File: src/rtl/operand_fetch.sv
// Operand fetch: drives the register file read ports for one issue bundle per cycle,
// forwards same-edge writebacks, and buffers the operands in a 2-entry output FIFO.
`timescale 1ns/1ps

`ifndef PARALLEL_ORDER
`define PARALLEL_ORDER 2
`endif
`ifndef REG_ADDR_WIDTH
`define REG_ADDR_WIDTH 5
`endif
`ifndef REG_DATA_WIDTH
`define REG_DATA_WIDTH 32
`endif

module operand_fetch #(
  parameter int P  = `PARALLEL_ORDER,
  parameter int AW = `REG_ADDR_WIDTH,
  parameter int DW = `REG_DATA_WIDTH
) (
  input  logic                 clk,
  input  logic                 rst_n,
  input  logic                 in_valid,
  output logic                 in_ready,
  input  logic [P-1:0]         in_lane_en,
  input  logic [P-1:0][AW-1:0] in_src1,
  input  logic [P-1:0][AW-1:0] in_src2,
  output logic [P-1:0]         r_valid1,
  output logic [P-1:0][AW-1:0] r_addr1,
  output logic [P-1:0]         r_valid2,
  output logic [P-1:0][AW-1:0] r_addr2,
  input  logic [P-1:0][DW-1:0] r_data1,
  input  logic [P-1:0][DW-1:0] r_data2,
  input  logic [P-1:0]         w_valid,
  input  logic [P-1:0][AW-1:0] w_addr,
  input  logic [P-1:0][DW-1:0] w_data,
  output logic                 out_valid,
  input  logic                 out_ready,
  output logic [P-1:0]         out_lane_en,
  output logic [P-1:0][DW-1:0] out_op1,
  output logic [P-1:0][DW-1:0] out_op2
);

  // Returns {hit, data}; later write lanes override earlier ones.
  function automatic logic [DW:0] fwd_lookup(
    input logic [AW-1:0]         src,
    input logic [P-1:0]          wv,
    input logic [P-1:0][AW-1:0]  wa,
    input logic [P-1:0][DW-1:0]  wd
  );
    logic [DW:0] res;
    res = '0;
    for (int j = 0; j < P; j++) begin
      if (wv[j] && (wa[j] == src)) res = {1'b1, wd[j]};
    end
    return res;
  endfunction

  logic                 accept;
  logic                 pop;
  logic [1:0]           cnt;
  logic [P-1:0][DW:0]   look1_p0, look2_p0;

  logic                 vld_p1;
  logic [P-1:0]         lane_en_p1, hit1_p1, hit2_p1;
  logic [P-1:0][DW-1:0] fwd1_p1, fwd2_p1;

  logic [P-1:0][DW-1:0] op1_p2, op2_p2;
  logic [P-1:0]         fifo_en  [2];
  logic [P-1:0][DW-1:0] fifo_op1 [2];
  logic [P-1:0][DW-1:0] fifo_op2 [2];
  logic                 wr_ptr, rd_ptr;
  logic [1:0]           fifo_cnt;

  assign out_valid = (fifo_cnt != 2'd0);
  assign pop       = out_valid && out_ready;
  assign in_ready  = (cnt < 2'd2) || pop;
  // Gated by rst_n so no read is issued while reset is held.
  assign accept    = rst_n && in_valid && in_ready;

  // Stage p0: read port drive and writeback snoop at the accept edge
  always_comb begin
    r_valid1 = '0;
    r_valid2 = '0;
    r_addr1  = '0;
    r_addr2  = '0;
    look1_p0 = '0;
    look2_p0 = '0;
    for (int i = 0; i < P; i++) begin
      r_valid1[i] = accept && in_lane_en[i];
      r_valid2[i] = accept && in_lane_en[i];
      r_addr1[i]  = accept ? in_src1[i] : '0;
      r_addr2[i]  = accept ? in_src2[i] : '0;
      look1_p0[i] = fwd_lookup(in_src1[i], w_valid, w_addr, w_data);
      look2_p0[i] = fwd_lookup(in_src2[i], w_valid, w_addr, w_data);
    end
  end

  // Stage p1: in-flight bundle waiting for the register file data
  always_ff @(posedge clk or negedge rst_n) begin
    if (!rst_n) vld_p1 <= 1'b0;
    else        vld_p1 <= accept;
  end

  always_ff @(posedge clk) begin
    if (accept) begin
      lane_en_p1 <= in_lane_en;
      for (int i = 0; i < P; i++) begin
        hit1_p1[i] <= look1_p0[i][DW];
        hit2_p1[i] <= look2_p0[i][DW];
        fwd1_p1[i] <= look1_p0[i][DW-1:0];
        fwd2_p1[i] <= look2_p0[i][DW-1:0];
      end
    end
  end

  // Stage p2: operand select and FIFO write
  always_comb begin
    op1_p2 = '0;
    op2_p2 = '0;
    for (int i = 0; i < P; i++) begin
      if (lane_en_p1[i]) begin
        op1_p2[i] = hit1_p1[i] ? fwd1_p1[i] : r_data1[i];
        op2_p2[i] = hit2_p1[i] ? fwd2_p1[i] : r_data2[i];
      end
    end
  end

  always_ff @(posedge clk) begin
    if (vld_p1) begin
      fifo_en[wr_ptr]  <= lane_en_p1;
      fifo_op1[wr_ptr] <= op1_p2;
      fifo_op2[wr_ptr] <= op2_p2;
    end
  end

  // The credit counter covers the in-flight stage too, so the FIFO cannot overflow.
  always_ff @(posedge clk or negedge rst_n) begin
    if (!rst_n) begin
      cnt      <= 2'd0;
      fifo_cnt <= 2'd0;
      wr_ptr   <= 1'b0;
      rd_ptr   <= 1'b0;
    end else begin
      case ({accept, pop})
        2'b10:   cnt <= cnt + 2'd1;
        2'b01:   cnt <= cnt - 2'd1;
        default: cnt <= cnt;
      endcase
      case ({vld_p1, pop})
        2'b10:   fifo_cnt <= fifo_cnt + 2'd1;
        2'b01:   fifo_cnt <= fifo_cnt - 2'd1;
        default: fifo_cnt <= fifo_cnt;
      endcase
      if (vld_p1) wr_ptr <= ~wr_ptr;
      if (pop)    rd_ptr <= ~rd_ptr;
    end
  end

  assign out_lane_en = out_valid ? fifo_en[rd_ptr]  : '0;
  assign out_op1     = out_valid ? fifo_op1[rd_ptr] : '0;
  assign out_op2     = out_valid ? fifo_op2[rd_ptr] : '0;

endmodule

File: config.mk
export PLATFORM = asap7
export DESIGN_NAME = operand_fetch
export DESIGN_NICKNAME = d
export VERILOG_FILES = /design/src/rtl/operand_fetch.sv
export SDC_FILE = /design/constraint.sdc
export NUM_CORES = 1
export LEC_CHECK = 0
export BUFFER_PORTS_ARGS = -buffer_cell BUFx3_ASAP7_75t_R
export CAP_MARGIN = 0
export CORE_ASPECT_RATIO = 0.75
export CORE_UTILIZATION = 52
export CORNER = WC
export CTS_BUF_LIST = BUFx4_ASAP7_75t_R
export CTS_CLUSTER_SIZE = 40
export DETAILED_ROUTE_END_ITERATION = 6
export PLACE_DENSITY = 0.82
export SLEW_MARGIN = 20
export SYNTH_ARGS = -nofsm -noshare
export SYNTH_HDL_FRONTEND = slang
export SYNTH_SLANG_ARGS = --single-unit
File: constraint.sdc
# times in ps, capacitances in fF
create_clock -name clk -period 580 [get_ports clk]
set_input_delay 58 -clock clk [delete_from_list [all_inputs] [get_ports clk]]
set_output_delay 58 -clock clk [all_outputs]
set_load 2 [all_outputs]
File: asap7_excerpts/config.mk
# From asap7/config.mk (excerpt)
# The design's config.mk overrides what is set with ?=.
export DONT_USE_CELLS          = *x1p*_ASAP7* *xp*_ASAP7*
export DONT_USE_CELLS          += SDF* ICG*
export IO_PLACER_H             ?= M4
export IO_PLACER_V             ?= M5
export MIN_ROUTING_LAYER       ?= M2
export MIN_CLK_ROUTING_LAYER   ?= M4
export MAX_ROUTING_LAYER       ?= M7
File: asap7_excerpts/tech.lef
# From asap7/lef/asap7_tech_1x_201209.lef (excerpt)
LAYER M1
  TYPE ROUTING ;
  DIRECTION VERTICAL ;
  PITCH 0.036 ;
  WIDTH 0.018 ;
END M1
LAYER M2
  TYPE ROUTING ;
  DIRECTION HORIZONTAL ;
  WIDTH 0.018 ;
  PITCH 0.045 0.036 ;
END M2
LAYER M3
  TYPE ROUTING ;
  DIRECTION VERTICAL ;
  PITCH 0.036 ;
  WIDTH 0.018 ;
END M3
LAYER M4
  TYPE ROUTING ;
  DIRECTION HORIZONTAL ;
  PITCH 0.048 ;
  WIDTH 0.024 ;
END M4
LAYER M5
  TYPE ROUTING ;
  DIRECTION VERTICAL ;
  PITCH 0.048 ;
  WIDTH 0.024 ;
END M5
LAYER M6
  TYPE ROUTING ;
  DIRECTION HORIZONTAL ;
  PITCH 0.064 ;
  WIDTH 0.032 ;
END M6
LAYER M7
  TYPE ROUTING ;
  DIRECTION VERTICAL ;
  PITCH 0.064 ;
  WIDTH 0.032 ;
  TYPE ROUTING ;
  DIRECTION VERTICAL ;
END M7
# From asap7/lef/asap7sc7p5t_28_R_1x_220121a.lef (excerpt)
SITE asap7sc7p5t
  CLASS CORE ;
  SIZE 0.054 BY 0.270 ;
END asap7sc7p5t
File: asap7_excerpts/setRC.tcl
# From asap7/setRC.tcl (excerpt)
# Resistance in kohm and capacitance in fF, per um of wire. Final timing uses extracted values instead.
set_layer_rc -layer M2 -resistance 4.62311E-02 -capacitance 1.84542E-01
set_layer_rc -layer M3 -resistance 3.63251E-02 -capacitance 1.53955E-01
set_layer_rc -layer M4 -resistance 2.03083E-02 -capacitance 1.89434E-01
set_layer_rc -layer M5 -resistance 1.93005E-02 -capacitance 1.71593E-01
set_layer_rc -layer M6 -resistance 1.18619E-02 -capacitance 1.76146E-01
set_layer_rc -layer M7 -resistance 1.25311E-02 -capacitance 1.47030E-01
set_wire_rc -signal -resistance 3.23151E-02 -capacitance 1.73323E-01
set_wire_rc -clock -resistance 5.13971E-02 -capacitance 1.44549E-01
File: asap7_excerpts/cells.lib
/* An excerpt, not the whole library; the values are those that the flow read. Cells: for some kinds
   of gate, the type with the most instances after synthesis of run 1. It also covers part of the
   worst setup path after layout of run 1. Delay tables are given for some arcs of that path, cut to
   the rows and columns near its slews and loads. Of an arc's conditions, only those that set its
   delay on the path are kept. The other tables are samples, cut to their first index points. All
   files have the units and conditions of the first. Everything else is left out. */
/* asap7/lib/NLDM/asap7sc7p5t_INVBUF_RVT_SS_nldm_220122.lib.gz */
library (asap7sc7p5t_INVBUF_RVT_SS_nldm_211120) {
  delay_model : table_lookup;
  capacitive_load_unit (1,ff);
  leakage_power_unit : "1pW";
  time_unit : "1ps";
  voltage_unit : "1V";
  nom_temperature : 100;
  nom_voltage : 0.63;
  operating_conditions (PVT_0P63V_100C) {
    process : 1;
    temperature : 100;
    voltage : 0.63;
  }
  lu_table_template (delay_template_7x7_x1) {
    variable_1 : input_net_transition;
    variable_2 : total_output_net_capacitance;
  }
  power_lut_template (power_template_7x7_x1) {
    variable_1 : input_transition_time;
    variable_2 : total_output_net_capacitance;
  }
  cell (BUFx10_ASAP7_75t_R) {
    area : 0.20412;
    pin (Y) {
      direction : output;
      function : "A";
      timing () {
        related_pin : "A";
        timing_sense : positive_unate;
        timing_type : combinational;
        cell_fall (delay_template_7x7_x1) {
          index_1 ("10, 20, 40, 80");
          index_2 ("11.52, 23.04, 46.08");
          values ( \
            "38.5635, 45.8625, 58.4342", \
            "42.1007, 49.3961, 61.9774", \
            "49.647, 57.0122, 69.4971", \
            "62.5865, 70.0103, 82.6029" \
          );
        }
      }
    }
    pin (A) {
      direction : input;
      capacitance : 1.12356;
    }
  }
  cell (BUFx2_ASAP7_75t_R) {
    area : 0.0729;
    leakage_power () {
      value : 1885.9;
    }
    pin (Y) {
      direction : output;
      function : "A";
      internal_power () {
        related_pin : "A";
        rise_power (power_template_7x7_x1) {
          index_1 ("5, 10");
          index_2 ("1.44, 2.88");
          values ( \
            "0.136934, 0.143171", \
            "0.135041, 0.141069" \
          );
        }
      }
    }
    pin (A) {
      direction : input;
      capacitance : 0.5065;
    }
  }
  cell (BUFx3_ASAP7_75t_R) {
    area : 0.08748;
    pin (Y) {
      direction : output;
      function : "A";
      timing () {
        related_pin : "A";
        timing_sense : positive_unate;
        timing_type : combinational;
        cell_fall (delay_template_7x7_x1) {
          index_1 ("20, 40");
          index_2 ("1.44, 2.88");
          values ( \
            "30.0864, 33.4763", \
            "37.0392, 40.4033" \
          );
        }
      }
    }
    pin (A) {
      direction : input;
      capacitance : 0.587707;
    }
  }
  cell (INVx1_ASAP7_75t_R) {
    area : 0.04374;
    leakage_power () {
      value : 707.158;
    }
    pin (Y) {
      direction : output;
      function : "!A";
    }
    pin (A) {
      direction : input;
      capacitance : 0.578766;
    }
  }
}
/* asap7/lib/NLDM/asap7sc7p5t_OA_RVT_SS_nldm_211120.lib.gz */
library (asap7sc7p5t_OA_RVT_SS_nldm_211120) {
  lu_table_template (delay_template_7x7_x1) {
    variable_1 : input_net_transition;
    variable_2 : total_output_net_capacitance;
  }
  cell (OA211x2_ASAP7_75t_R) {
    area : 0.11664;
    pin (Y) {
      direction : output;
      function : "(A1 * B * C) + (A2 * B * C)";
      timing () {
        related_pin : "B";
        timing_sense : positive_unate;
        timing_type : combinational;
        when : "(A1 * A2 * C)";
        cell_fall (delay_template_7x7_x1) {
          index_1 ("80, 160");
          index_2 ("1.44, 2.88, 5.76");
          values ( \
            "79.7972, 85.8514, 95.6142", \
            "105.545, 112.206, 122.343" \
          );
        }
      }
    }
    pin (A1) {
      direction : input;
      capacitance : 0.452518;
    }
    pin (A2) {
      direction : input;
      capacitance : 0.481403;
    }
    pin (B) {
      direction : input;
      capacitance : 0.364942;
    }
    pin (C) {
      direction : input;
      capacitance : 0.375156;
    }
  }
}
/* asap7/lib/NLDM/asap7sc7p5t_SEQ_RVT_SS_nldm_220123.lib */
library (asap7sc7p5t_SEQ_RVT_SS_nldm_220123) {
  lu_table_template (delay_template_7x7) {
    variable_1 : input_net_transition;
    variable_2 : total_output_net_capacitance;
  }
  power_lut_template (passive_power_template_7x1) {
    variable_1 : input_transition_time;
  }
  cell (DFFASRHQNx1_ASAP7_75t_R) {
    area : 0.37908;
    pin (QN) {
      direction : output;
      function : "IQN";
      timing () {
        related_pin : "CLK";
        timing_sense : non_unate;
        timing_type : rising_edge;
        cell_rise (delay_template_7x7) {
          index_1 ("10, 20, 40, 80");
          index_2 ("0.72, 1.44, 2.88");
          values ( \
            "77.2531, 85.3986, 98.8772", \
            "80.9714, 89.1247, 102.605", \
            "87.9139, 96.0466, 109.524", \
            "98.813, 106.946, 120.426" \
          );
        }
      }
    }
    pin (CLK) {
      direction : input;
      capacitance : 0.433982;
    }
    pin (D) {
      direction : input;
      capacitance : 0.527811;
    }
    pin (RESETN) {
      direction : input;
      capacitance : 0.704025;
    }
    pin (SETN) {
      direction : input;
      capacitance : 1.02641;
    }
    ff (IQN,IQNN) {
      clear : "!SETN";
      clocked_on : "CLK";
      next_state : "!D";
      preset : "!RESETN";
    }
  }
  cell (DFFHQNx1_ASAP7_75t_R) {
    area : 0.2916;
    leakage_power () {
      value : 3148.24;
    }
    pin (QN) {
      direction : output;
      function : "IQN";
    }
    pin (CLK) {
      direction : input;
      capacitance : 0.446638;
      internal_power () {
        when : "(!D * !QN)";
        fall_power (passive_power_template_7x1) {
          index_1 ("5, 10");
          values ( \
            "0.451302, 0.449199" \
          );
        }
      }
    }
    pin (D) {
      direction : input;
      capacitance : 0.524726;
    }
    ff (IQN,IQNN) {
      clocked_on : "CLK";
      next_state : "!D";
    }
  }
}
/* asap7/lib/NLDM/asap7sc7p5t_SIMPLE_RVT_SS_nldm_211120.lib.gz */
library (asap7sc7p5t_SIMPLE_RVT_SS_nldm_211120) {
  lu_table_template (delay_template_7x7_x1) {
    variable_1 : input_net_transition;
    variable_2 : total_output_net_capacitance;
  }
  cell (NAND2x1_ASAP7_75t_R) {
    area : 0.08748;
    leakage_power () {
      value : 1019.9;
    }
    pin (Y) {
      direction : output;
      function : "(!A) + (!B)";
    }
    pin (A) {
      direction : input;
      capacitance : 0.924899;
    }
    pin (B) {
      direction : input;
      capacitance : 0.924444;
    }
  }
  cell (NAND2x2_ASAP7_75t_R) {
    area : 0.1458;
    pin (Y) {
      direction : output;
      function : "(!A) + (!B)";
      timing () {
        related_pin : "A";
        timing_sense : negative_unate;
        timing_type : combinational;
        cell_fall (delay_template_7x7_x1) {
          index_1 ("20, 40, 80, 160");
          index_2 ("2.88, 5.76");
          values ( \
            "17.9546, 24.353", \
            "22.2711, 29.5477", \
            "28.4405, 37.457", \
            "36.2858, 48.2691" \
          );
        }
      }
    }
    pin (A) {
      direction : input;
      capacitance : 1.79122;
    }
    pin (B) {
      direction : input;
      capacitance : 1.91095;
    }
  }
  cell (OR3x1_ASAP7_75t_R) {
    area : 0.08748;
    leakage_power () {
      value : 1201.74;
    }
    pin (Y) {
      direction : output;
      function : "(A) + (B) + (C)";
    }
    pin (A) {
      direction : input;
      capacitance : 0.549179;
    }
    pin (B) {
      direction : input;
      capacitance : 0.510903;
    }
    pin (C) {
      direction : input;
      capacitance : 0.511424;
    }
  }
}
Word level (Yosys, flattened, before mapping)
Memories as Yosys holds them, arrays and structs flattened. Index checks and enable logic that the tools add are counted.

Memories: 3. Flip-flop bits (word level): 141. Memory bits (writable): 260. Output and inout bits: 156. Logic and storage cells: 80. Input bits: 230.

Memories: fifo_op1 (depth 2, width 64, read ports 1, clocked after memory_dff 0, wr ports 1, RTL line 69) `logic [P-1:0][DW-1:0] fifo_op1 [2];`; fifo_op2 (depth 2, width 64, read ports 1, clocked after memory_dff 0, wr ports 1, RTL line 70) `logic [P-1:0][DW-1:0] fifo_op2 [2];`; fifo_en (depth 2, width 2, read ports 1, clocked after memory_dff 0, wr ports 1, RTL line 68) `logic [P-1:0] fifo_en [2];`.

Magnitude comparators: 1. Reduce and logical (&&, ||, !) cells: 17. Add/sub/neg operators: 4. Muxes and demuxes: 27. Bitwise operators: 2. Equality and inequality tests: 12.

Operators with widths (number): 32-bit 2-to-1 mux (12); 33-bit 2-to-1 mux (4); 64-bit 2-to-1 mux (2); 5-bit == test (8); 5-bit 2-to-1 mux (4); 1-bit logical AND (13); 2-bit case mux with 2 select lines (2); 2-bit nonzero test (3); 2-bit by 1-bit adder with 2-bit output (second input constant) (2); 2-bit by 1-bit == test with 1-bit output (second input constant) (2); 2-bit == test (second input constant) (2); 2-bit by 1-bit subtractor with 2-bit output (second input constant) (2); 2-bit less-than comparator (second input constant) (1); 1-bit 2-to-1 mux (2); 2-bit 2-to-1 mux (1); 1-bit NOT (2); 1-bit logical OR (1).

Logic depth before layout (Yosys ltp)
Gate-level depths: netlist of run 1.

Depth in word-level cells: 6. Gate-level depth with buffers: 7. Gate-level depth less buffers: 6.

Worst setup path before layout of run 1
Ideal clock, no wire load.

Path type: register -> output. Start point: register fifo_cnt[0]. End point: output r_addr1[5] (netlist bit). Required time: 522.0 ps. Cell stages (with the launch flop): 7. Arrival: 409.1 ps. Path buffers: 3. Slack: 112.9 ps. Cell sequence: DFFASRHQNx1 -> NAND2x2 -> AO21x1 -> BUFx3 -> BUFx3 -> BUFx2 -> AND3x1.

RTL lines: start, declared (RTL line 72) `logic [1:0] fifo_cnt;`; start signal, assigned (RTL line 150) `2'b10: fifo_cnt <= fifo_cnt + 2'd1;`; start signal, assigned (RTL line 151) `2'b01: fifo_cnt <= fifo_cnt - 2'd1;`; start signal, assigned (RTL line 152) `default: fifo_cnt <= fifo_cnt;`; end, declared (RTL line 28) `output logic [P-1:0][AW-1:0] r_addr1,`.

The excerpt's cells in the synthesized netlist of run 1
Instances and area: DFFHQNx1 (number 394, area 114.890 µm²); BUFx2 (number 349, area 25.442 µm²); INVx1 (number 272, area 11.897 µm²); NAND2x1 (number 268, area 23.445 µm²); OR3x1 (number 260, area 22.745 µm²); OA211x2 (number 132, area 15.396 µm²); DFFASRHQNx1 (number 7, area 2.654 µm²); BUFx3 (number 4, area 0.350 µm²); NAND2x2 (number 2, area 0.292 µm²); types not in the excerpt (21) (number 793, area 91.373 µm²); all cells (number 2481, area 308.484 µm²).

Worst setup path after layout of run 1, arc by arc
Extracted parasitics: loads include the wires, and delays are computed at the effective capacitance, not at the whole load.

Path type: register -> output. Launch clock arrival: 156.0 ps.

Arc by arc: DFFASRHQNx1 (arc CLK -> QN, transitions rise -> rise, wire delay to the input 0.0 ps, input slew 27.8 ps, output load 2.70 fF, arc delay 103.5 ps, output arrival 259.5 ps); NAND2x2 (arc A -> Y, transitions rise -> fall, wire delay to the input 0.3 ps, input slew 60.2 ps, output load 3.89 fF, arc delay 28.2 ps, output arrival 288.0 ps); BUFx10 (arc A -> Y, transitions fall -> fall, wire delay to the input 0.2 ps, input slew 34.2 ps, output load 44.70 fF, arc delay 52.0 ps, output arrival 340.2 ps); OA211x2 (arc B -> Y, transitions fall -> fall, wire delay to the input 43.3 ps, input slew 145.8 ps, output load 1.78 fF, arc delay 102.4 ps, output arrival 485.9 ps); BUFx3 (arc A -> Y, transitions fall -> fall, wire delay to the input 0.5 ps, input slew 29.6 ps, output load 2.54 fF, arc delay 35.9 ps, output arrival 522.3 ps).

Arrival: 522.7 ps. Required time: 522.0 ps. Slack: -0.7 ps.

==> run_results.csv, run 1 <==
group,metric,value,unit
outcome,status,"finished with violations",
outcome,violations,"setup timing",
yosys,syn_avg_cell_area,0.1243,sq um
min_path,hold_path_depth,6,
layout,syn2layout_area_growth,20.01,%
route,drt_pass1_iterations,6,
yosys,synth_seq_area_share,0.3810,
timing,slew_headroom,0.04972,
floorplanning,dieHeight,23.09,um
floorplanning,row_count,77,
yosys,ys_ff_latch,401,
timing,skew,13.85,ps
worst_setup_path,startpoint_type,"flop",
route,drtIter0Drc,697,
timing,grt_setup_unrepaired,"true",
clock_tree,clock_latency,156,ps
power,cellInternalPower,1.899,mW
power,ir_worst_vdd,0.002996,V
timing,min_period_over_period,1.001,
power,pwr-share-comb,0.446,
layout,final_util,0.6342,
clock_tree,numCtsBuffers,71,
grt,first_global_vias,23280,
yosys,synth_top_area_frac,0.3724,
layout,antennaDiodeCount,0,
clock_tree,cts_buffer_depth,3,
worst_setup_path,critPathRequiredTime,522,ps
worst_setup_path,cp_cell_sequence,"NAND2x2 > BUFx10 > OA211x2 > BUFx3",
floorplanning,die_x,30.12,um
route,wl_per_cell,2.862,um
yosys,syn-cell-area,308.5,sq um
clock_tree,cts_root_buf,"BUFx4",
layout,multiInputGateArea,152.5,sq um
worst_setup_path,crit_path_max_fanout,72,
layout,fin_nets,3285,
floorplanning,dieArea,695.7,sq um
clock_tree,clkTransAtPathRegs,28,ps
grt,gr-usage-all-layers,0.1555,
placement,place_congestion,0.6160,
placement,portBuffers,385,
floorplanning,io_pins,386,
power,power.net_switching,1.112,mW
clock_tree,cts_sinks,401,
timing,min_period,580.7,ps
layout,drive_gt1_frac,0.4287,
worst_setup_path,arrival,523,ps
yosys,synth-async-reset-ratio,0.01746,
floorplanning,start_util,0.5284,
route,drc_errors,0,
timing,fin_ws,-0.6758,ps
yosys,ys.flop_type,"DFFHQNx1",
yosys,yosysWarnings,1,
placement,dp_hpwl,6521,um
worst_setup_path,cp-startpoint,"fifo_cnt[0]",
power,p_leak,4896,nW
worst_setup_path,r2r_start,"fifo_cnt[0]",
route,postRouteAntennaNets,0,
min_path,hold_class,"input port to flop",
worst_setup_path,worst-setup-path-type,"flop to output pin",
floorplanning,core_area,583.8,sq um
yosys,yosys.area.top_type,"DFFHQNx1",
timing,fmax,1.722,GHz
worst_setup_path,worst_path_max_delay_cell,"DFFASRHQNx1",
yosys,yosysMostFrequentCell,"DFFHQNx1",
grt,grt_pass1_wl,13400,um
route,routed_wl,9420,um
worst_setup_path,endpoint,"out_op2[33]",
power,cellPowerDensity,8145,mW/mm^2
worst_setup_path,r2r_setup_slack,55,ps
power,seqPwrFrac,0.390,
grt,grt_start_max_net_pins,136,
layout,final_design_area_no_fill,370.2,sq um
route,vias_per_cell,8.057,
timing,hold_viol,0,
power,swShare,0.3687,
yosys,synthCells,2481,
power,clock_power_share,0.164,
yosys,synth_top_cells_by_area,"DFFHQNx1 (37%), OAI21x1 (9.8%), BUFx2 (8.2%)",
timing,final-setup-viol-count,2,
clock_tree,htreeDepth,3,
timing,tightest_slew,304.1,ps
placement,post_dp_cell_area,328.3,sq um
route,vias,26520,
clock_tree,cts_tree,"done",
run,cap_violations,0,
grt,grt-ovfl-total,0,
layout,fill_cells,2718,
layout,seq_area,117.7,sq um
timing,drv_slew,0,
worst_setup_path,endpoint_kind,"output pin",
timing,setup_tns,-0.9089,ps
worst_setup_path,worstReg2RegEnd,"fwd1_p1[0]",
yosys,synth_commonest_cells,"DFFHQNx1 (394), BUFx2 (349), INVx1 (272)",
worst_setup_path,max_stage_delay,104,ps
yosys,yosysUniqueCellTypes,30,
worst_setup_path,reg2reg_depth,7,
final cells by class:
class / instances / share of cell area
Multi-Input combinational cell: 1447 / 0.4119
Sequential cell: 401 / 0.3180
Timing Repair Buffer: 852 / 0.1905
Inverter: 275 / 0.03269
Clock buffer: 106 / 0.02922
Tap cell: 193 / 0.01520
Clock inverter: 10 / 0.001615
Tie cell: 7 / 0.0008270
critical path: cells and delay by family, from the launching register on:
family | cells | cell delay [ps]
flops | 1 | 104
simple gates | 1 | 28
buf+inv | 2 | 88
compound gates | 1 | 102
layout by cell type (no fill, tap or decap), types with 11 or more instances in the layout:
cell type	instances
AO21x1	28
AND4x1	70
OA21x2	140
BUFx2	430
AND3x1	90
BUFx4	106
OAI21x1	258
OA211x2	132
DFFHQNx1	388
AO22x1	23
XNOR2x2	31
AO222x2	24
NAND2x1	267
OR3x1	260
AND2x2	11
INVx2	11
INVx1	272
BUFx6f	15
AO221x1	84
BUFx3	391
registers in the layout, summed over array words and instances (netlist names):
signal	flops
fifo_op1	128
fifo_op2	128
fwd1_p1	64
fwd2_p1	64
fifo_en	4
cnt	2
fifo_cnt	2
hit1_p1	2
hit2_p1	2
lane_en_p1	2
rd_ptr	1
vld_p1	1
wr_ptr	1
cell families after synthesis:
kind of cell    share of synthesized area
compound gates                     0.2680
xor+xnor                          0.02084
buf+inv                            0.1247
flops                              0.3810
other cells                     0.0001418
simple gates                       0.2053
power groups by stage:
stage	Clock (mW)	Sequential (mW)	Combinational, mW
after CTS	0.488	1.17	1.31
after detailed placement	0	1.20	1.27
after global routing	0.514	1.19	1.40
after floorplan	0	1.15	1.11
after global placement	0	1.20	1.25
final	0.494	1.18	1.34
worst min-delay path by stage:
stage	from	slack [ps]	to
6_report	r_data2[20]	8	fifo_op2[1][20]
3_3_place_gp	rst_n	55	wr_ptr
2_1_floorplan	rst_n	30	cnt[0]
5_1_grt	r_data1[28]	-0.2	fifo_op1[1][28]
3_5_place_dp	rst_n	55	wr_ptr
4_1_cts	r_data1[61]	0.2	fifo_op1[0][61]
through the flow:
step | power (mW) | hold WS [ps] | setup slack (ps) | cells
final | 3.015 | 8.248 | -0.6758 | 3291
after floorplan | 2.257 | 29.75 | 112.9 | 2487
after global placement | 2.449 | 54.65 | 95.27 | 2772
after CTS | 2.969 | 0.2097 | 0.4148 | 3192
after global routing | 3.101 | -0.2062 | -11.50 | 3291
after detailed placement | 2.470 | 55.19 | 91.65 | 2772
per-layer routing:
| metal | routed length, um | GRT usage | vias to the layer above | share of wire |
|---|---|---|---|---|
| M1 | - | - | 9585 | - |
| M2 | 2959 | 0.3442 | 13810 | 0.31 |
| M3 | 4432 | 0.3037 | 2651 | 0.47 |
| M4 | 1572 | 0.07168 | 454 | 0.17 |
| M5 | 438 | 0.04328 | 19 | 0.046 |
| M6 | 17 | 0.001161 | 0 | 0.0018 |
| M7 | 0 | 0 | - | 0 |
timing repair:
action,4_1_cts,5_1_grt
setup buffers,2,3
hold endpoints to repair,396,166
pin swaps,0,6
setup endpoints to repair,123,126
hold buffers,302,94
gates resized for setup,6,17
gates cloned,0,1
No activity file was read; power rests on OpenSTA's default activity.
==> run 2, diff against run 1 <==
--- a/config.mk
+++ b/config.mk
@@ -13,6 +13,7 @@
 export CTS_BUF_LIST = BUFx4_ASAP7_75t_R
 export CTS_CLUSTER_SIZE = 40
 export DETAILED_ROUTE_END_ITERATION = 6
+export HOLD_SLACK_MARGIN = 10.0
 export PLACE_DENSITY = 0.82
 export SLEW_MARGIN = 20
 export SYNTH_ARGS = -nofsm -noshare
==> constraint.sdc (replaced) <==
# times in ps, capacitances in fF
create_clock -name clk -period 680 [get_ports clk]
set_input_delay 68 -clock clk [delete_from_list [all_inputs] [get_ports clk]]
set_output_delay 68 -clock clk [all_outputs]
set_load 2 [all_outputs]
==> run 2 against run 1 <==
  * The flow now finishes without violations
  * Sequential share of layout area is 0.097 points higher
  * Clock-buffer cell count rose by 7
  * Die area stayed put
  * Final cell count is 0.88% lower
  * Register-to-register slack improved by 43 ps
  * Worst setup slack improved by 24 ps
  * Sequential cell count unchanged
  * Routed wire length grew 0.52%
  * Combinational power is 16% lower
  * Critical path type unchanged
  * Largest power group unchanged
==> run_results.csv, run 2 (same netlist as run 1, synthesis figures left out) <==
group,metric,value,unit
worst_setup_path,reg2reg_depth,9,
route,postRouteAntennaNets,0,
power,p_leak,4886,nW
timing,final-setup-viol-count,0,
timing,hold_slack,16.82,ps
floorplanning,io_pins,386,
placement,dp_hpwl,6392,um
layout,top_regs,"fifo_op1 x128, fifo_op2 x128",
timing,fmax,1.522,GHz
placement,place_congestion,0.6283,
grt,gr-usage-all-layers,0.1543,
layout,drive_gt1_frac,0.4226,
power,seqPwrFrac,0.393,
grt,grt-ovfl-total,0,
worst_setup_path,startpoint_type,"flop",
worst_setup_path,endpoint_kind,"output pin",
clock_tree,clkTransAtPathRegs,29,ps
power,cellInternalPower,1.636,mW
route,drt_pass1_iterations,6,
worst_setup_path,worstReg2RegEnd,"fwd2_p1[4]",
route,wl_m4,1585,um
layout,layout_common_cells,"BUFx3 (393), DFFHQNx1 (388), BUFx2 (383)",
route,wl_per_cell,2.903,um
floorplanning,start_util,0.5284,
floorplanning,row_count,77,
timing,drv_slew,0,
clock_tree,cts_root_buf,"BUFx4",
worst_setup_path,r2r_setup_slack,97,ps
worst_setup_path,arrival,589,ps
timing,slew_headroom,0.1197,
placement,portBuffers,385,
power,pwr-share-comb,0.437,
timing,min_period_over_period,0.9661,
placement,dp_cells,2752,
route,dr_wl_m3,4369,um
clock_tree,cts_setup_buffers,0,
timing,hold_viol,0,
clock_tree,cts_sinks,401,
run,cap_violations,0,
layout,fin_nets,3243,
route,vias,26470,
power,ir_worst_vdd,0.002844,V
floorplanning,core_area,583.8,sq um
min_path,hold_class,"input port to flop",
floorplanning,die_x,30.12,um
timing,min_period,657.0,ps
route,wl_m2,2994,um
power,finalPower,2.594,mW
floorplanning,dieHeight,23.09,um
grt,grt_start_max_net_pins,136,
clock_tree,numCtsBuffers,71,
worst_setup_path,critPathRequiredTime,612,ps
timing,tightest_slew,281.7,ps
layout,mostFrequentLayoutCell,"BUFx3",
timing,setup_tns,0,ps
min_path,hold_path_depth,6,
power,clock_power_share,0.171,
worst_setup_path,r2r_start,"fifo_cnt[0]",
layout,fill_cells,2776,
layout,syn2layout_area_growth,19.65,%
clock_tree,cts_tree,"done",
grt,grt_pass1_wl,13310,um
clock_tree,cts_buffer_depth,3,
power,power.net_switching,952.9,uW
power,swShare,0.3673,
worst_setup_path,worst-setup-path-type,"flop to output pin",
clock_tree,clock_latency,157,ps
route,drc_errors,0,
min_path,min_to,"fifo_op2[1][4]",
floorplanning,dieArea,695.7,sq um
layout,antennaDiodeCount,0,
layout,final_cells,3262,
route,drtIter0Drc,850,
grt,first_global_vias,23340,
power,cellPowerDensity,7028,mW/mm^2
outcome,status,"completed",
worst_setup_path,crit_path_max_fanout,42,
clock_tree,htreeDepth,3,
timing,skew,14.62,ps
min_path,holdCritStartpoint,"r_data2[4]",
route,routed_wl,9469,um
route,vias_per_cell,8.114,
[run 2: cell count changes in the layout (fill, tap and decap cells not counted), moves of 3 or more]
cell,before,now
BUFx4f,3,0
INVx2,11,18
BUFx2,430,383
BUFx4,106,113
[run 2: layer usage]
layer	GRT usage	share of wire
M6	0	0.00074
M5	0.04909	0.053
M4	0.06901	0.17
M3	0.2967	0.46
M2	0.3445	0.32
M7	0	0.00063
[run 2: how the worst max path moves through the flow]
stage	startpoint	to	cells past startpoint
after floorplan	fifo_cnt[0]	r_addr1[5]	6
after global placement	fifo_cnt[0]	cnt[0]	6
after CTS	fifo_cnt[0]	r_addr1[1]	5
final	fifo_cnt[0]	r_addr1[1]	5
after global routing	fifo_cnt[0]	out_op2[17]	4
after detailed placement	fifo_cnt[0]	cnt[0]	6
[run 2: layout make-up]
type	count	area, sq um	area share
clock inverters	16	0.9331	0.002528
well taps	193	5.628	0.01525
inverters	275	12.10	0.03279
multi-input cells	1448	152.5	0.4133
repair buffers	809	68.34	0.1851
clock buffers	113	11.53	0.03125
tie cells	7	0.3062	0.0008295
flip-flops and latches	401	117.7	0.3189
[run 2: through the flow]
step                      worst slack [ps]  cell area (sq um)    util
final                                23.04              369.1  0.6322
after global routing              -0.03825              369.1  0.6322
after CTS                            12.03              359.6  0.6160
after detailed placement             112.0              326.4  0.5592
after global placement               115.7              326.4  0.5592
after floorplan                      202.9              308.7       -
[run 2: worst max-delay path, cell delays in order (launching register included)]
cell         delay, ps
DFFASRHQNx1        132
NAND2x2             46
AO21x2              79
BUFx6f              67
AND3x1              55
BUFx3               30
[run 2: what timing repair did]
item / in CTS / in global routing
resized for setup: 1 / 0
hold buffers: 284 / 83
setup endpoints to repair: 20 / 20
pin swaps: 0 / 2
hold endpoints to repair: 396 / 136
gates cloned: 0 / 1
[run 2: power groups by stage]
| stage | Sequential [mW] | Combinational [mW] | Clock, mW |
|---|---|---|---|
| 2_1_floorplan | 0.978 | 0.947 | 0 |
| 3_3_place_gp | 1.04 | 1.04 | 0 |
| 3_5_place_dp | 1.05 | 1.06 | 0 |
| 4_1_cts | 1.02 | 1.08 | 0.439 |
| 5_1_grt | 1.03 | 1.18 | 0.461 |
| 6_report | 1.02 | 1.13 | 0.443 |
==> run 3, diff against run 2 <==
--- a/config.mk
+++ b/config.mk
@@ -8,13 +8,13 @@
 export BUFFER_PORTS_ARGS = -buffer_cell BUFx3_ASAP7_75t_R
 export CAP_MARGIN = 0
 export CORE_ASPECT_RATIO = 0.75
-export CORE_UTILIZATION = 52
+export CORE_UTILIZATION = 40
 export CORNER = WC
 export CTS_BUF_LIST = BUFx4_ASAP7_75t_R
 export CTS_CLUSTER_SIZE = 40
 export DETAILED_ROUTE_END_ITERATION = 6
 export HOLD_SLACK_MARGIN = 10.0
-export PLACE_DENSITY = 0.82
+export PLACE_DENSITY = 0.67
 export SLEW_MARGIN = 20
 export SYNTH_ARGS = -nofsm -noshare
 export SYNTH_HDL_FRONTEND = slang
==> constraint.sdc (replaced) <==
# times in ps, capacitances in fF
create_clock -name clk -period 630 [get_ports clk]
set_input_delay 63 -clock clk [delete_from_list [all_inputs] [get_ports clk]]
set_output_delay 63 -clock clk [all_outputs]
set_load 2 [all_outputs]
==> run 3 against run 2 <==
  * Register-to-register slack gained 46 ps
  * Global-route usage shrank 2.6 points
  * Highest routed layer is now M6
  * Largest power group unchanged
  * Combinational power grew 8%
  * Routed wire length grew 3.7%
  * Largest cell class unchanged
  * Clock-buffer cell count grew 6
  * Clock skew shrank 2.1 ps
==> run_results.csv, run 3 (same netlist as run 1, synthesis figures left out) <==
group,metric,value,unit
worst_setup_path,startpoint_type,"flop",
floorplanning,io_pins,386,
clock_tree,clock_latency,154,ps
clock_tree,cts_buffer_depth,3,
layout,syn2layout_area_growth,21.61,%
placement,place_congestion,0.5973,
timing,grt_setup_unrepaired,"true",
placement,dp_hpwl,6899,um
grt,grt-ovfl-total,0,
run,cap_violations,0,
route,drt_pass1_iterations,5,
grt,grt_pass1_wl,14040,um
clock_tree,clkTransAtPathRegs,27,ps
min_path,hold_class,"input port to flop",
outcome,status,"completed",
grt,gr-usage-all-layers,0.1284,
layout,layout_common_cells,"BUFx2 (454), BUFx3 (395), DFFHQNx1 (388)",
placement,dp_cells,2793,
grt,m3_usage,0.2431,
grt,grt_use_m2,0.2905,
floorplanning,row_count,88,
placement,post_dp_cell_area,328.2,sq um
worst_setup_path,worst-setup-path-type,"flop to output pin",
worst_setup_path,r2r_setup_slack,143,ps
worst_setup_path,reg2reg_depth,6,
worst_setup_path,arrival,546,ps
timing,setup_tns,0,ps
timing,min_period_over_period,0.9660,
clock_tree,numCtsBuffers,74,
power,p_leak,4979,nW
worst_setup_path,endpoint_kind,"output pin",
layout,antennaDiodeCount,0,
worst_setup_path,r2r_start,"fifo_cnt[1]",
grt,grt_start_max_net_pins,135,
floorplanning,die_x,34.07,um
layout,fin_nets,3316,
layout,drive_gt1_frac,0.4358,
floorplanning,dieHeight,26.05,um
clock_tree,cts_sinks,401,
floorplanning,core_area,760.8,sq um
floorplanning,dieArea,887.4,sq um
placement,portBuffers,385,
route,vias_per_cell,7.887,
grt,first_global_vias,23770,
floorplanning,start_util,0.4055,
timing,tightest_slew,252.7,ps
grt,use_m4,0.06035,
timing,drv_slew,0,
layout,mostFrequentLayoutCell,"BUFx2",
route,routed_wl,9823,um
route,vias,26490,
power,ir_worst_vdd,0.004540,V
layout,final_design_area_no_fill,375.2,sq um
timing,hold_viol,0,
power,cellPowerDensity,7464,mW/mm^2
timing,min_period,608.6,ps
route,drc_errors,0,
worst_setup_path,crit_path_max_fanout,68,
worst_setup_path,cp-startpoint,"fifo_cnt[1]",
timing,final-setup-viol-count,0,
clock_tree,htreeDepth,3,
route,drtIter0Drc,801,
timing,slew_headroom,0.2102,
route,wl_per_cell,2.925,um
layout,final_cells,3358,
worst_setup_path,endpoint,"out_op2[19]",
clock_tree,cts_tree,"done",
grt,busiest_layer,"M2",
worst_setup_path,critPathRequiredTime,567,ps
timing,fmax,1.643,GHz
worst_setup_path,worstReg2RegEnd,"fwd2_p1[31]",
layout,top_regs,"fifo_op1 x128, fifo_op2 x128",
layout,final_util,0.4931,
route,postRouteAntennaNets,0,
clock_tree,cts_root_buf,"BUFx4",
timing,skew,12.53,ps
run 3: cell types whose count changed in the layout (fill, tap and decap cells not counted), moves of 2 or more:
cell    change
BUFx3       +2
BUFx10      +4
INVx2       -9
BUFx4       +6
BUFx2      +71
BUFx6f      -6
run 3: final cells by class:
type,count,area [sq um]
Sequential cell,401,117.7
Fill cell,3841,385.7
Clock buffer,119,12.15
Tap cell,221,6.444
Clock inverter,8,0.4811
Multi-Input combinational cell,1447,152.6
Tie cell,7,0.3062
Timing Repair Buffer,880,73.40
Inverter,275,12.10
run 3: critical path, stage by stage (launching register included):
cell and delay (ps):
DFFASRHQNx1 111, NAND2x2 28, BUFx6f 47, OA211x2 115, BUFx3 35
run 3: layer usage:
layer	share of wire	routed length, um
M7	0	0
M5	0.047	458
M6	0.0013	13
M4	0.15	1479
M3	0.45	4454
M2	0.35	3417
run 3: power breakdown:
group	total [mW]	leakage (nW)	switching (mW)	internal [mW]
logic	1.22	3710	0.622	0.592
clock network	0.486	202	0.222	0.264
registers	1.10	1070	0.178	0.917
total	2.80	4980	1.02	1.77
run 3: worst min path at each step:
stage          cells after the start  slack, ps        from     endpoint
2_1_floorplan                      0         35       rst_n       cnt[0]
3_3_place_gp                       1         60       rst_n       wr_ptr
3_5_place_dp                       1         60       rst_n       wr_ptr
4_1_cts                            4         10  w_data[39]   fwd1_p1[7]
5_1_grt                            4         10  w_data[32]   fwd2_p1[0]
6_report                           5         30  w_data[14]  fwd2_p1[14]
run 3: per-stage QoR:
step	hold WS, ps	worst slack (ps)	total power [mW]
2_1_floorplan	34.75	157.9	2.078
3_3_place_gp	59.87	136.5	2.268
3_5_place_dp	59.95	135.7	2.282
4_1_cts	10.02	1.538	2.785
5_1_grt	10.32	-1.897	2.894
6_report	29.89	21.44	2.800
run 3: repair_timing:
| item | CTS | global route |
|---|---|---|
| hold endpoints to repair | 396 | 36 |
| setup buffers | 1 | 3 |
| endpoints found under the setup margin | 67 | 132 |
| gates resized for setup | 3 | 14 |
| hold buffers | 409 | 16 |
| pin swaps | 0 | 3 |
